<file path="src/rtl/pipe_pkg.sv">
// Shared types and default widths for the pipe_stage valid/ready register slice.
// The skid-buffer state type is only used when PIPE_SKID_EN is defined.
package pipe_pkg;

    localparam int PIPE_CTRL_W = 16;
    localparam int PIPE_DATA_W = 128;
    localparam int PIPE_CNT_W  = 16;

    typedef enum logic [1:0] {
        EMPTY = 2'd0,
        ONE   = 2'd1,
        TWO   = 2'd2
    } skid_state_e;

endpackage

</file>
<file path="src/rtl/pipe_skid_buf.sv">
// Two-entry (main + skid) buffer with a registered in_ready, used by pipe_stage
// when PIPE_SKID_EN is defined. Control payload is zeroed whenever an entry is empty.
module pipe_skid_buf
    import pipe_pkg::*;
#(
    parameter int CTRL_W = PIPE_CTRL_W,
    parameter int DATA_W = PIPE_DATA_W
) (
    input  logic              clk,
    input  logic              rst_n,
    input  logic              in_valid,
    input  logic [CTRL_W-1:0] in_ctrl,
    input  logic [DATA_W-1:0] in_data,
    input  logic              flush,
    input  logic              out_ready,
    output logic              in_ready,
    output logic              out_valid,
    output logic [CTRL_W-1:0] out_ctrl,
    output logic [DATA_W-1:0] out_data
);

    skid_state_e       state_q, state_d;
    logic              in_ready_q, in_ready_d;
    logic              out_valid_q, out_valid_d;
    logic [CTRL_W-1:0] main_ctrl_q, main_ctrl_d, skid_ctrl_q, skid_ctrl_d;
    logic [DATA_W-1:0] main_data_q, main_data_d, skid_data_q, skid_data_d;
    logic              accept_s, emit_s;

    // Next-state and datapath selection for the two entries.
    always_comb begin
        state_d     = state_q;
        main_ctrl_d = main_ctrl_q;
        main_data_d = main_data_q;
        skid_ctrl_d = skid_ctrl_q;
        skid_data_d = skid_data_q;
        accept_s    = in_valid & in_ready_q;
        emit_s      = out_valid_q & out_ready;
        if (flush) begin
            state_d     = EMPTY;
            main_ctrl_d = {CTRL_W{1'b0}};
            skid_ctrl_d = {CTRL_W{1'b0}};
        end else begin
            case (state_q)
                EMPTY: begin
                    if (accept_s) begin
                        main_ctrl_d = in_ctrl;
                        main_data_d = in_data;
                        state_d     = ONE;
                    end else begin
                        state_d = EMPTY;
                    end
                end
                ONE: begin
                    if (accept_s && emit_s) begin
                        main_ctrl_d = in_ctrl;
                        main_data_d = in_data;
                    end else if (accept_s) begin
                        skid_ctrl_d = in_ctrl;
                        skid_data_d = in_data;
                        state_d     = TWO;
                    end else if (emit_s) begin
                        main_ctrl_d = {CTRL_W{1'b0}};
                        state_d     = EMPTY;
                    end else begin
                        state_d = ONE;
                    end
                end
                TWO: begin
                    // in_ready is low here, so only the skid-to-main move can happen.
                    if (emit_s) begin
                        main_ctrl_d = skid_ctrl_q;
                        main_data_d = skid_data_q;
                        skid_ctrl_d = {CTRL_W{1'b0}};
                        state_d     = ONE;
                    end else begin
                        state_d = TWO;
                    end
                end
                default: begin
                    state_d     = EMPTY;
                    main_ctrl_d = {CTRL_W{1'b0}};
                    skid_ctrl_d = {CTRL_W{1'b0}};
                end
            endcase
        end
        in_ready_d  = (state_d != TWO);
        out_valid_d = (state_d != EMPTY);
    end

    // State, entries and registered handshake outputs.
    always_ff @(posedge clk or negedge rst_n) begin
        if (!rst_n) begin
            state_q     <= EMPTY;
            in_ready_q  <= 1'b1;
            out_valid_q <= 1'b0;
            main_ctrl_q <= {CTRL_W{1'b0}};
            main_data_q <= {DATA_W{1'b0}};
            skid_ctrl_q <= {CTRL_W{1'b0}};
            skid_data_q <= {DATA_W{1'b0}};
        end else begin
            state_q     <= state_d;
            in_ready_q  <= in_ready_d;
            out_valid_q <= out_valid_d;
            main_ctrl_q <= main_ctrl_d;
            main_data_q <= main_data_d;
            skid_ctrl_q <= skid_ctrl_d;
            skid_data_q <= skid_data_d;
        end
    end

    assign in_ready  = in_ready_q;
    assign out_valid = out_valid_q;
    assign out_ctrl  = main_ctrl_q;
    assign out_data  = main_data_q;

endmodule

</file>
<file path="src/rtl/pipe_stage.sv">
// Valid/ready pipeline stage with flush-to-bubble and a saturating stall counter.
// Define PIPE_SKID_EN to use a 2-entry skid buffer with registered in_ready.
module pipe_stage
    import pipe_pkg::*;
#(
    parameter int CTRL_W = PIPE_CTRL_W,
    parameter int DATA_W = PIPE_DATA_W,
    parameter int CNT_W  = PIPE_CNT_W
) (
    input  logic              clk,
    input  logic              rst_n,
    input  logic              in_valid,
    output logic              in_ready,
    input  logic [CTRL_W-1:0] in_ctrl,
    input  logic [DATA_W-1:0] in_data,
    input  logic              flush,
    output logic              out_valid,
    input  logic              out_ready,
    output logic [CTRL_W-1:0] out_ctrl,
    output logic [DATA_W-1:0] out_data,
    output logic [CNT_W-1:0]  stall_cnt,
    input  logic              stall_cnt_clr
);

    logic             out_valid_s;
    logic [CNT_W-1:0] stall_cnt_q, stall_cnt_d;

`ifdef PIPE_SKID_EN
    pipe_skid_buf #(
        .CTRL_W (CTRL_W),
        .DATA_W (DATA_W)
    ) u_skid_buf (
        .clk       (clk),
        .rst_n     (rst_n),
        .in_valid  (in_valid),
        .in_ctrl   (in_ctrl),
        .in_data   (in_data),
        .flush     (flush),
        .out_ready (out_ready),
        .in_ready  (in_ready),
        .out_valid (out_valid_s),
        .out_ctrl  (out_ctrl),
        .out_data  (out_data)
    );
`else
    logic              valid_q, valid_d;
    logic [CTRL_W-1:0] ctrl_q, ctrl_d;
    logic [DATA_W-1:0] data_q, data_d;
    logic              accept_s, emit_s;

    assign in_ready = ~valid_q | out_ready;

    // Single-register next state; flush beats a same-cycle accept.
    always_comb begin
        valid_d  = valid_q;
        ctrl_d   = ctrl_q;
        data_d   = data_q;
        accept_s = in_valid & in_ready;
        emit_s   = valid_q & out_ready;
        if (flush) begin
            valid_d = 1'b0;
            ctrl_d  = {CTRL_W{1'b0}};
        end else if (accept_s) begin
            valid_d = 1'b1;
            ctrl_d  = in_ctrl;
            data_d  = in_data;
        end else if (emit_s) begin
            valid_d = 1'b0;
            ctrl_d  = {CTRL_W{1'b0}};
        end else begin
            valid_d = valid_q;
        end
    end

    // Stage register.
    always_ff @(posedge clk or negedge rst_n) begin
        if (!rst_n) begin
            valid_q <= 1'b0;
            ctrl_q  <= {CTRL_W{1'b0}};
            data_q  <= {DATA_W{1'b0}};
        end else begin
            valid_q <= valid_d;
            ctrl_q  <= ctrl_d;
            data_q  <= data_d;
        end
    end

    assign out_valid_s = valid_q;
    assign out_ctrl    = ctrl_q;
    assign out_data    = data_q;
`endif

    // Backpressure counter: clear wins, flush cycles are not counted, no wrap.
    always_comb begin
        if (stall_cnt_clr) begin
            stall_cnt_d = {CNT_W{1'b0}};
        end else if (out_valid_s && !out_ready && !flush &&
                     (stall_cnt_q != {CNT_W{1'b1}})) begin
            stall_cnt_d = stall_cnt_q + {{(CNT_W-1){1'b0}}, 1'b1};
        end else begin
            stall_cnt_d = stall_cnt_q;
        end
    end

    // Stall counter register.
    always_ff @(posedge clk or negedge rst_n) begin
        if (!rst_n) begin
            stall_cnt_q <= {CNT_W{1'b0}};
        end else begin
            stall_cnt_q <= stall_cnt_d;
        end
    end

    assign out_valid = out_valid_s;
    assign stall_cnt = stall_cnt_q;

endmodule
</file>
<file path="config.mk">
export PLATFORM = ihp-sg13g2
export DESIGN_NAME = pipe_stage
export DESIGN_NICKNAME = d
export VERILOG_FILES = /design/src/rtl/pipe_pkg.sv /design/src/rtl/pipe_skid_buf.sv /design/src/rtl/pipe_stage.sv
export SDC_FILE = /design/constraint.sdc
export NUM_CORES = 1
export LEC_CHECK = 0
export ABC_AREA = 0
export BUFFER_PORTS_ARGS = -buffer_cell sg13g2_buf_2
export CORE_ASPECT_RATIO = 0.7
export CORE_UTILIZATION = 30
export CTS_CLUSTER_DIAMETER = 80
export CTS_CLUSTER_SIZE = 5
export DETAILED_ROUTE_END_ITERATION = 8
export SLEW_MARGIN = 10
export SYNTH_ARGS = -nofsm -noshare
export SYNTH_HDL_FRONTEND = slang
export SYNTH_HIERARCHICAL = 1
export SYNTH_SLANG_ARGS = --single-unit
</file>
<file path="constraint.sdc">
create_clock -name clk -period 1.7 [get_ports clk]
set_clock_uncertainty 0.2 [all_clocks]
set_input_delay 0.085 -clock clk [delete_from_list [all_inputs] [get_ports clk]]
set_output_delay 0.085 -clock clk [all_outputs]
set_load 0.1 [all_outputs]
</file>
==> impl_metrics.env, run 1 <==
export IMPL_status="finished with violations"
export IMPL_violations="fanout limit"
export IMPL_grt_pass1_wl_mm=47.9
export IMPL_synth_compound_area_share_pct=2.52
export IMPL_cts_tree="done"
export IMPL_clk_pin_slew_ns=0.03
export IMPL_drcViolationCount=0
export IMPL_routedWlPerCell_um=32.9
export IMPL_ys_ff_latch=161
export IMPL_grt_ovfl_total=0
export IMPL_dr_wl_metal4_um=349
export IMPL_crit_path_end_kind="flip-flop"
export IMPL_crit_chain="nor2b_2 -> nor3_2 -> buf_2 -> buf_2 -> nand2_1 -> o21ai_1 -> dlygate4sd3_1"
export IMPL_min_path_type="primary input to flip-flop"
export IMPL_core_um2=38400
export IMPL_yosysWarnings=3
export IMPL_numCtsBuffers=49
export IMPL_first_pass_iters=4
export IMPL_final_max_slew_violation_count=0
export IMPL_antenna_found_initial=0
export IMPL_drv_fanout=1
export IMPL_grt_max_degree=17
export IMPL_p_leak_nw=1410
export IMPL_holdWs_ns=0.0625
export IMPL_power_w=0.0132
export IMPL_synthMuxAreaShare_pct=20.5
export IMPL_maxCapViolCount=0
export IMPL_synthCells=447
export IMPL_setup_violations_final=0
export IMPL_ir_worst_vdd_mv=6.82
export IMPL_synth_avg_cell_area_um2=26.3
export IMPL_vias_per_cell=5.38
export IMPL_post_route_period_util_pct=90.6
export IMPL_cp_max_fo=7
export IMPL_worstPathRequired_ns=1.75
export IMPL_gp_congestion=0.591
export IMPL_antenna_cells=0
export IMPL_layout_setup_ws_ns=0.161
export IMPL_arrival_ns=1.59
export IMPL_boundaryPins=312
export IMPL_synth_top_area_cell="dfrbpq_1"
export IMPL_tap_cells=0
export IMPL_synthXorXnorAreaFrac_pct=0
export IMPL_regToRegSetupSlack_ns=0.16
export IMPL_drt_initial_drc_count=223
export IMPL_cpLargestDelayFamily="buffers and inverters"
export IMPL_max_freq_ghz=0.650
export IMPL_grt_setup_unrepaired="false"
export IMPL_hold_viol_final=0
export IMPL_grt_usage_pct=7.84
export IMPL_criticalPathCategory="flip-flop to flip-flop"
export IMPL_num_rows=43
export IMPL_ant_nets=0
export IMPL_place_inst=798
export IMPL_die_w_um=272
export IMPL_root_buffer="buf_8"
export IMPL_die_area_um2=54500
export IMPL_postCtsSetupBuffers=0
export IMPL_ys_seq_area_share_pct=67.1
export IMPL_die_y_um=201
export IMPL_start_kind="flip-flop"
export IMPL_dp_hpwl_mm=23.3
export IMPL_cpMostUsedCell="buf_2"
export IMPL_clock_sinks=161
export IMPL_drt_metal2_wl_mm=18.1
export IMPL_start_util_pct=30.6
export IMPL_place_ws_ns=0.190
export IMPL_cpPeakStageDelay_ns=0.39
export IMPL_tns_ns=0
export IMPL_nNetsFinal=1160
export IMPL_synth_comb_area_leader="multiplexers"
export IMPL_wl_mm=33.2
export IMPL_power_density_nw_per_um2=693
export IMPL_finalCriticalPeriod_ns=1.54
export IMPL_syn_area_um2=11800
export IMPL_numPortBuffers=311
export IMPL_crit_buf_inv=3
export IMPL_ys_types=26
export IMPL_htree_levels=5
export IMPL_clk_latency_ns=0.37
export IMPL_drive_above_1_share_pct=39.2
export IMPL_synth_main_ff_cell="dfrbpq_1"
export IMPL_syn_nets=597
export IMPL_cts_buffer_depth=3
export IMPL_yosysTopAreaCellShare_pct=67.1
export IMPL_num_vias=5433
export IMPL_slowest_stage="dlygate4sd3_1"
export IMPL_synth_area_leaders="dfrbpq_1 67%, mux2_1 21%, o21ai_1 1.6%, nand2_1 1.3%, nor4_2 1.1%"
export IMPL_wl_metal3_mm=14.8
export IMPL_synthSimpleGateAreaFrac_pct=6.15
export IMPL_slew_headroom_pct=88.6
export IMPL_area_growth_pct=61.9
export IMPL_worst_slew_pin_slew_ns=0.286
export IMPL_finalNonFillerCells=1009
export IMPL_grt_pass1_vias=6186
-- tightest hold or removal path, cell delays in order --
cell and delay [ns]:
dlygate4sd3_1 0.36, buf_2 0.08, nand2_1 0.03, o21ai_1 0.04
-- sequential cells by signal, indices dropped and copies added, names as in the netlist --
signal     cells
stall_cnt     16
out_valid      1
out_data     128
out_ctrl      16
-- timing repair --
item,4_1_cts,5_1_grt
hold endpoints to repair,170,9
resized for setup,0,2
setup endpoints to repair,0,4
hold buffers,160,1
-- path summary, 6_finish.rpt --
path / to / startpoint / cells after the start
max: out_ctrl[13] / out_valid / 7
min: out_ctrl[5] / in_ctrl[5] / 4
max reg2reg: out_ctrl[13] / out_valid / 7
min reg2reg: out_ctrl[4] / out_ctrl[4] / 2
max in group asynchronous: out_data[120] / rst_n / 4
min in group asynchronous: out_data[28] / rst_n / 2
-- metrics by stage --
step	utilization (%)	instance area (µm²)
5_1_grt	49.6	19000
3_3_place_gp	38.7	14900
2_1_floorplan	-	11800
6_report	49.6	19000
3_5_place_dp	38.7	14900
4_1_cts	49.5	19000
-- synthesized netlist by cell type (4+ instances only) --
library cell / n
nor3_1: 8
nor4_2: 6
nor2b_1: 6
buf_2: 12
nor2_1: 14
nand2_1: 21
dfrbpq_1: 161
mux2_1: 133
inv_1: 23
o21ai_1: 21
buf_1: 4
a21oi_1: 10
buf_8: 5
-- cell families (layout without fill, tap and decap cells) --
group,count (synthesis),count (layout)
simple gates,73,73
mux,133,133
buf+inv,48,610
flops,161,161
compound gates,32,32
-- cell type report --
| class | instances | area, µm² |
|---|---|---|
| clock buffers | 49 | 1500 |
| clock inverters | 1 | 5.44 |
| repair buffers | 536 | 6050 |
| fillers | 2058 | 19400 |
| multi-input cells | 238 | 3440 |
| inverters | 24 | 132 |
| flip-flops and latches | 161 | 7890 |
-- layer usage --
layer | GRT usage, % | part of all wire, % | up-vias
Metal5 | 0 | 0 | -
Metal4 | 0.0803 | 1.1 | 0
Metal3 | 12.8 | 45 | 62
Metal2 | 19.1 | 54 | 2566
Metal1 | - | - | 2805
-- report_power, final --
part / total (W) / internal [W] / switching (W)
sequential: 0.00592 / 0.00573 / 0.000184
clock: 0.00407 / 0.00279 / 0.00128
combinational: 0.00320 / 0.000902 / 0.00230
total: 0.0132 / 0.00942 / 0.00376
-- cell usage in the layout, fill, tap and decap left out, types with 2 or more instances in the layout --
master / count
a21oi_1: 10
buf_1: 41
buf_16: 16
buf_2: 327
buf_8: 39
dfrbpq_1: 161
dlygate4sd3_1: 161
inv_1: 24
mux2_1: 133
nand2_1: 21
nand2b_1: 2
nand3_1: 2
nand4_1: 3
nor2_1: 14
nor2b_1: 6
nor3_1: 7
nor3_2: 4
nor4_1: 2
nor4_2: 6
o21ai_1: 21
(Power assumes the default switching activity.)
==> run 2, diff against run 1 <==
CORE_MARGIN = 24   (was default)
SLEW_MARGIN = default   (was 10)
==> impl_metrics.env, run 2 (synthesized netlist as in run 1, its figures left out) <==
export IMPL_status="finished with violations"
export IMPL_violations="fanout limit"
export IMPL_p_int_w=0.00941
export IMPL_die_y_um=214
export IMPL_max_freq_ghz=0.640
export IMPL_crit_path_end_kind="flip-flop"
export IMPL_wl_mm=34.3
export IMPL_cts_tree="done"
export IMPL_worst_slew_pin_slew_ns=0.259
export IMPL_cpMostUsedCell="o21ai_1"
export IMPL_maxCapViolCount=0
export IMPL_htree_levels=5
export IMPL_dp_hpwl_mm=24.8
export IMPL_die_area_um2=60800
export IMPL_vias_per_cell=5.40
export IMPL_hp_start="in_ctrl[5]"
export IMPL_area_growth_pct=61.5
export IMPL_criticalPathCategory="flip-flop to flip-flop"
export IMPL_boundaryPins=312
export IMPL_timing_rr_start="out_valid"
export IMPL_final_max_slew_violation_count=0
export IMPL_cpPeakStageDelay_ns=0.39
export IMPL_final_cell_mix="323 x buf_2, 161 x dfrbpq_1, 160 x dlygate4sd3_1, 133 x mux2_1, 49 x buf_1"
export IMPL_nNetsFinal=1161
export IMPL_worstPathRequired_ns=1.75
export IMPL_power_density_nw_per_um2=694
export IMPL_ir_worst_vdd_mv=8.76
export IMPL_p_switching_w=0.00375
export IMPL_drcViolationCount=0
export IMPL_wl_metal3_mm=15.3
export IMPL_die_w_um=285
export IMPL_drt_metal2_wl_mm=18.7
export IMPL_clk_latency_ns=0.37
export IMPL_post_route_period_util_pct=92.0
export IMPL_finalCriticalPeriod_ns=1.56
export IMPL_gp_congestion=0.613
export IMPL_drt_initial_drc_count=218
export IMPL_pwr_share_clk_pct=30.8
export IMPL_grt_max_degree=17
export IMPL_grt_pass1_wl_mm=49.1
export IMPL_combinationalPowerShare_pct=24.3
export IMPL_finalNonFillerCells=1010
export IMPL_start_util_pct=30.6
export IMPL_setup_violations_final=0
export IMPL_drive_above_1_share_pct=38.6
export IMPL_start_kind="flip-flop"
export IMPL_clock_sinks=161
export IMPL_antenna_cells=0
export IMPL_grt_usage_pct=7.27
export IMPL_grt_ovfl_total=0
export IMPL_drv_fanout=1
export IMPL_antenna_found_initial=0
export IMPL_largest_register_ffs=128
export IMPL_postCtsSetupBuffers=0
export IMPL_cpLargestDelayFamily="buffers and inverters"
export IMPL_p_sw_share_pct=28.5
export IMPL_cts_buffer_depth=3
export IMPL_grt_setup_unrepaired="false"
export IMPL_dr_wl_metal4_um=310
export IMPL_min_path_type="primary input to flip-flop"
export IMPL_routedWlPerCell_um=34.0
export IMPL_tns_ns=0
export IMPL_num_rows=43
export IMPL_cp_max_fo=7
export IMPL_tap_cells=0
export IMPL_clk_pin_slew_ns=0.03
export IMPL_mostFrequentLayoutCell="buf_2"
export IMPL_root_buffer="buf_8"
export IMPL_p_leak_nw=1410
export IMPL_place_inst=800
export IMPL_num_vias=5453
export IMPL_numCtsBuffers=49
export IMPL_numPortBuffers=311
export IMPL_power_w=0.0132
export IMPL_crit_chain="nor2b_2 -> inv_2 -> o21ai_1 -> nand2b_2 -> o21ai_1 -> dlygate4sd3_1"
export IMPL_critPathLaunch="out_valid"
export IMPL_first_pass_iters=4
export IMPL_seq_power_share_pct=44.9
export IMPL_ant_nets=0
export IMPL_slowest_stage="dlygate4sd3_1"
export IMPL_crit_buf_inv=2
export IMPL_slew_headroom_pct=89.7
export IMPL_grt_pass1_vias=6119
export IMPL_arrival_ns=1.61
export IMPL_core_um2=38400
export IMPL_hold_viol_final=0
-- run 2: cell types whose count changed in the layout (fill, tap and decap cells not counted), sizes merged --
cell	previous run	this run
buf	424	426
dlygate4sd3	161	160
-- run 2: power by group through the flow --
stage	combinational [W]	sequential, W	clock [W]
after floorplan	0.000389	0.00773	0
after global placement	0.00293	0.00593	0
after detailed placement	0.00294	0.00594	0
after CTS	0.00319	0.00590	0.00412
after global routing	0.00329	0.00595	0.00429
final	0.00320	0.00591	0.00405
-- run 2: worst min-delay path, stage by stage --
cell and delay [ns]:
dlygate4sd3_1 0.37, buf_2 0.08, nand2_1 0.03, o21ai_1 0.04
-- run 2: what timing repair did --
item                                    CTS  global route
endpoints found under the setup margin    0             5
resized for setup                         0             3
hold buffers                            159             1
endpoints found under the hold margin   183             3
-- run 2: path summary, 6_finish.rpt --
path / to / slack (ns) / depth (start not counted)
max: out_ctrl[0] / 0.14 / 6
min: out_ctrl[5] / 0.06 / 4
max reg2reg: out_ctrl[0] / 0.14 / 6
min reg2reg: out_ctrl[4] / 0.09 / 2
max in group asynchronous: out_data[82] / 0.65 / 4
min in group asynchronous: out_data[18] / 0.26 / 3
-- run 2: layout make-up --
class	instances	area (µm²)
Clock inverter	1	5.44
Sequential cell	161	7890
Inverter	24	132
Clock buffer	49	1500
Fill cell	2058	19400
Timing Repair Buffer	537	6010
Multi-Input combinational cell	238	3440
-- run 2: routing by layer --
metal / global-route usage, % / up-vias / part of all wire (%)
Metal1: - / 2814 / -
Metal2: 17.9 / 2589 / 55
Metal5: 0 / - / 0
Metal3: 11.9 / 50 / 44
Metal4: 0 / 0 / 0.90
-- run 2: stage by stage --
| stage | util [%] | hold slack, ns | setup slack [ns] | area (µm²) |
|---|---|---|---|---|
| after floorplan | - | -0.0623 | 0.0448 | 11800 |
| after global placement | 38.7 | 0.0395 | 0.249 | 14800 |
| after detailed placement | 38.7 | 0.0453 | 0.282 | 14800 |
| after CTS | 49.4 | 0.0177 | 0.0282 | 18900 |
| after global routing | 49.4 | 0.0256 | 0.0474 | 19000 |
| final | 49.4 | 0.0605 | 0.137 | 19000 |
==> run 3, diff against run 2 <==
MAX_ROUTING_LAYER = Metal4   (was default)
==> impl_metrics.env, run 3 (synthesized netlist as in run 1, its figures left out) <==
export IMPL_status="finished with violations"
export IMPL_violations="fanout limit"
export IMPL_num_vias=5491
export IMPL_wl_mm=34.3
export IMPL_largest_register_ffs=128
export IMPL_grt_pass1_wl_mm=49.2
export IMPL_clk_latency_ns=0.37
export IMPL_holdWs_ns=0.0608
export IMPL_numCtsBuffers=49
export IMPL_fin_util_pct=49.4
export IMPL_clock_sinks=161
export IMPL_grt_max_degree=17
export IMPL_tns_ns=0
export IMPL_final_cell_mix="323 x buf_2, 161 x dfrbpq_1, 160 x dlygate4sd3_1, 133 x mux2_1, 49 x buf_1"
export IMPL_drive_above_1_share_pct=38.6
export IMPL_postCtsSetupBuffers=0
export IMPL_num_rows=43
export IMPL_max_freq_ghz=0.648
export IMPL_post_route_period_util_pct=90.8
export IMPL_hold_viol_final=0
export IMPL_core_um2=38400
export IMPL_final_max_slew_violation_count=0
export IMPL_criticalPathCategory="flip-flop to flip-flop"
export IMPL_ant_nets=0
export IMPL_power_density_nw_per_um2=693
export IMPL_gp_congestion=0.771
export IMPL_p_leak_nw=1410
export IMPL_antenna_found_initial=0
export IMPL_drt_initial_drc_count=243
export IMPL_crit_chain="nor2b_2 -> inv_2 -> o21ai_1 -> nand2b_2 -> o21ai_1 -> dlygate4sd3_1"
export IMPL_worst_slew_pin_slew_ns=0.263
export IMPL_first_pass_iters=4
export IMPL_grt_usage_pct=10.1
export IMPL_clk_pin_slew_ns=0.03
export IMPL_start_util_pct=30.6
export IMPL_maxCapViolCount=0
export IMPL_wl_metal3_mm=15.3
export IMPL_grt_ovfl_total=0
export IMPL_cts_tree="done"
export IMPL_grt_setup_unrepaired="false"
export IMPL_dp_hpwl_mm=24.8
export IMPL_drt_metal2_wl_mm=18.7
export IMPL_drv_fanout=1
export IMPL_die_w_um=285
export IMPL_boundaryPins=312
export IMPL_slowest_stage="dlygate4sd3_1"
export IMPL_nNetsFinal=1161
export IMPL_routedWlPerCell_um=33.9
export IMPL_setup_violations_final=0
export IMPL_mostFrequentLayoutCell="buf_2"
export IMPL_cpMostUsedCell="o21ai_1"
export IMPL_tap_cells=0
export IMPL_cts_buffer_depth=3
export IMPL_area_growth_pct=61.5
export IMPL_cpPeakStageDelay_ns=0.39
export IMPL_cp_max_fo=7
export IMPL_antenna_cells=0
export IMPL_finalCriticalPeriod_ns=1.54
export IMPL_start_kind="flip-flop"
export IMPL_die_y_um=214
export IMPL_grt_pass1_vias=6171
export IMPL_drcViolationCount=0
export IMPL_crit_path_end_kind="flip-flop"
export IMPL_dr_wl_metal4_um=347
export IMPL_root_buffer="buf_8"
export IMPL_slew_headroom_pct=89.5
export IMPL_min_path_type="primary input to flip-flop"
export IMPL_numPortBuffers=311
export IMPL_arrival_ns=1.59
export IMPL_vias_per_cell=5.44
export IMPL_ir_worst_vdd_mv=8.78
export IMPL_die_area_um2=60800
export IMPL_htree_levels=5
export IMPL_worstPathRequired_ns=1.75
[run 3: cell counts in the layout (fill, tap and decap cells not counted)]
Identical to the previous run, type by type.
[run 3: path summary, 6_finish.rpt]
kind | from | to | slack [ns] | depth (start not counted)
hold / removal | in_ctrl[5] | out_ctrl[5] | 0.06 | 4
min in group asynchronous | rst_n | out_data[18] | 0.26 | 3
setup / recovery | out_valid | out_ctrl[0] | 0.16 | 6
hold reg to reg | out_ctrl[1] | out_ctrl[1] | 0.10 | 2
setup reg to reg | out_valid | out_ctrl[0] | 0.16 | 6
max in group asynchronous | rst_n | out_data[82] | 0.63 | 4
[run 3: area by class of cell]
class	instances	area, µm²
fillers	2058	19400
flip-flops and latches	161	7890
repair buffers	537	6010
multi-input cells	238	3440
clock buffers	49	1500
inverters	24	132
clock inverters	1	5.44
[run 3: power by group]
group          total (W)  internal, W  switching, W
combinational    0.00320     0.000891       0.00231
clock            0.00405      0.00279       0.00126
sequential       0.00591      0.00573      0.000179
total             0.0132      0.00941       0.00375
[run 3: metrics by stage]
| stage | setup WS (ns) | power (W) | instances | area, µm² |
|---|---|---|---|---|
| 2_1_floorplan | 0.0448 | 0.00812 | 447 | 11800 |
| 3_3_place_gp | 0.249 | 0.00887 | 800 | 14800 |
| 3_5_place_dp | 0.282 | 0.00888 | 800 | 14800 |
| 4_1_cts | 0.0282 | 0.0132 | 1009 | 18900 |
| 5_1_grt | 0.0474 | 0.0135 | 1010 | 19000 |
| 6_report | 0.156 | 0.0132 | 1010 | 19000 |
[run 3: metal layers]
layer	up-vias	part of all wire (%)	GRT usage, %
Metal2	2631	54	17.8
Metal5	-	0	-
Metal4	0	1.0	0
Metal3	47	45	11.9
Metal1	2813	-	-
[run 3: worst max-delay path, delay by kind of cell, from the launching register on]
| kind | cells | cell delay, ns |
|---|---|---|
| AO/OA/AOI/OAI | 2 | 0.20 |
| flip-flops | 1 | 0.19 |
| AND/OR/NAND/NOR | 2 | 0.35 |
| buffers and inverters | 2 | 0.49 |
[run 3: timing repair]
action	CTS	global route
hold endpoints to repair	183	3
gates resized for setup	0	3
hold buffers	159	1
setup endpoints to repair	0	5
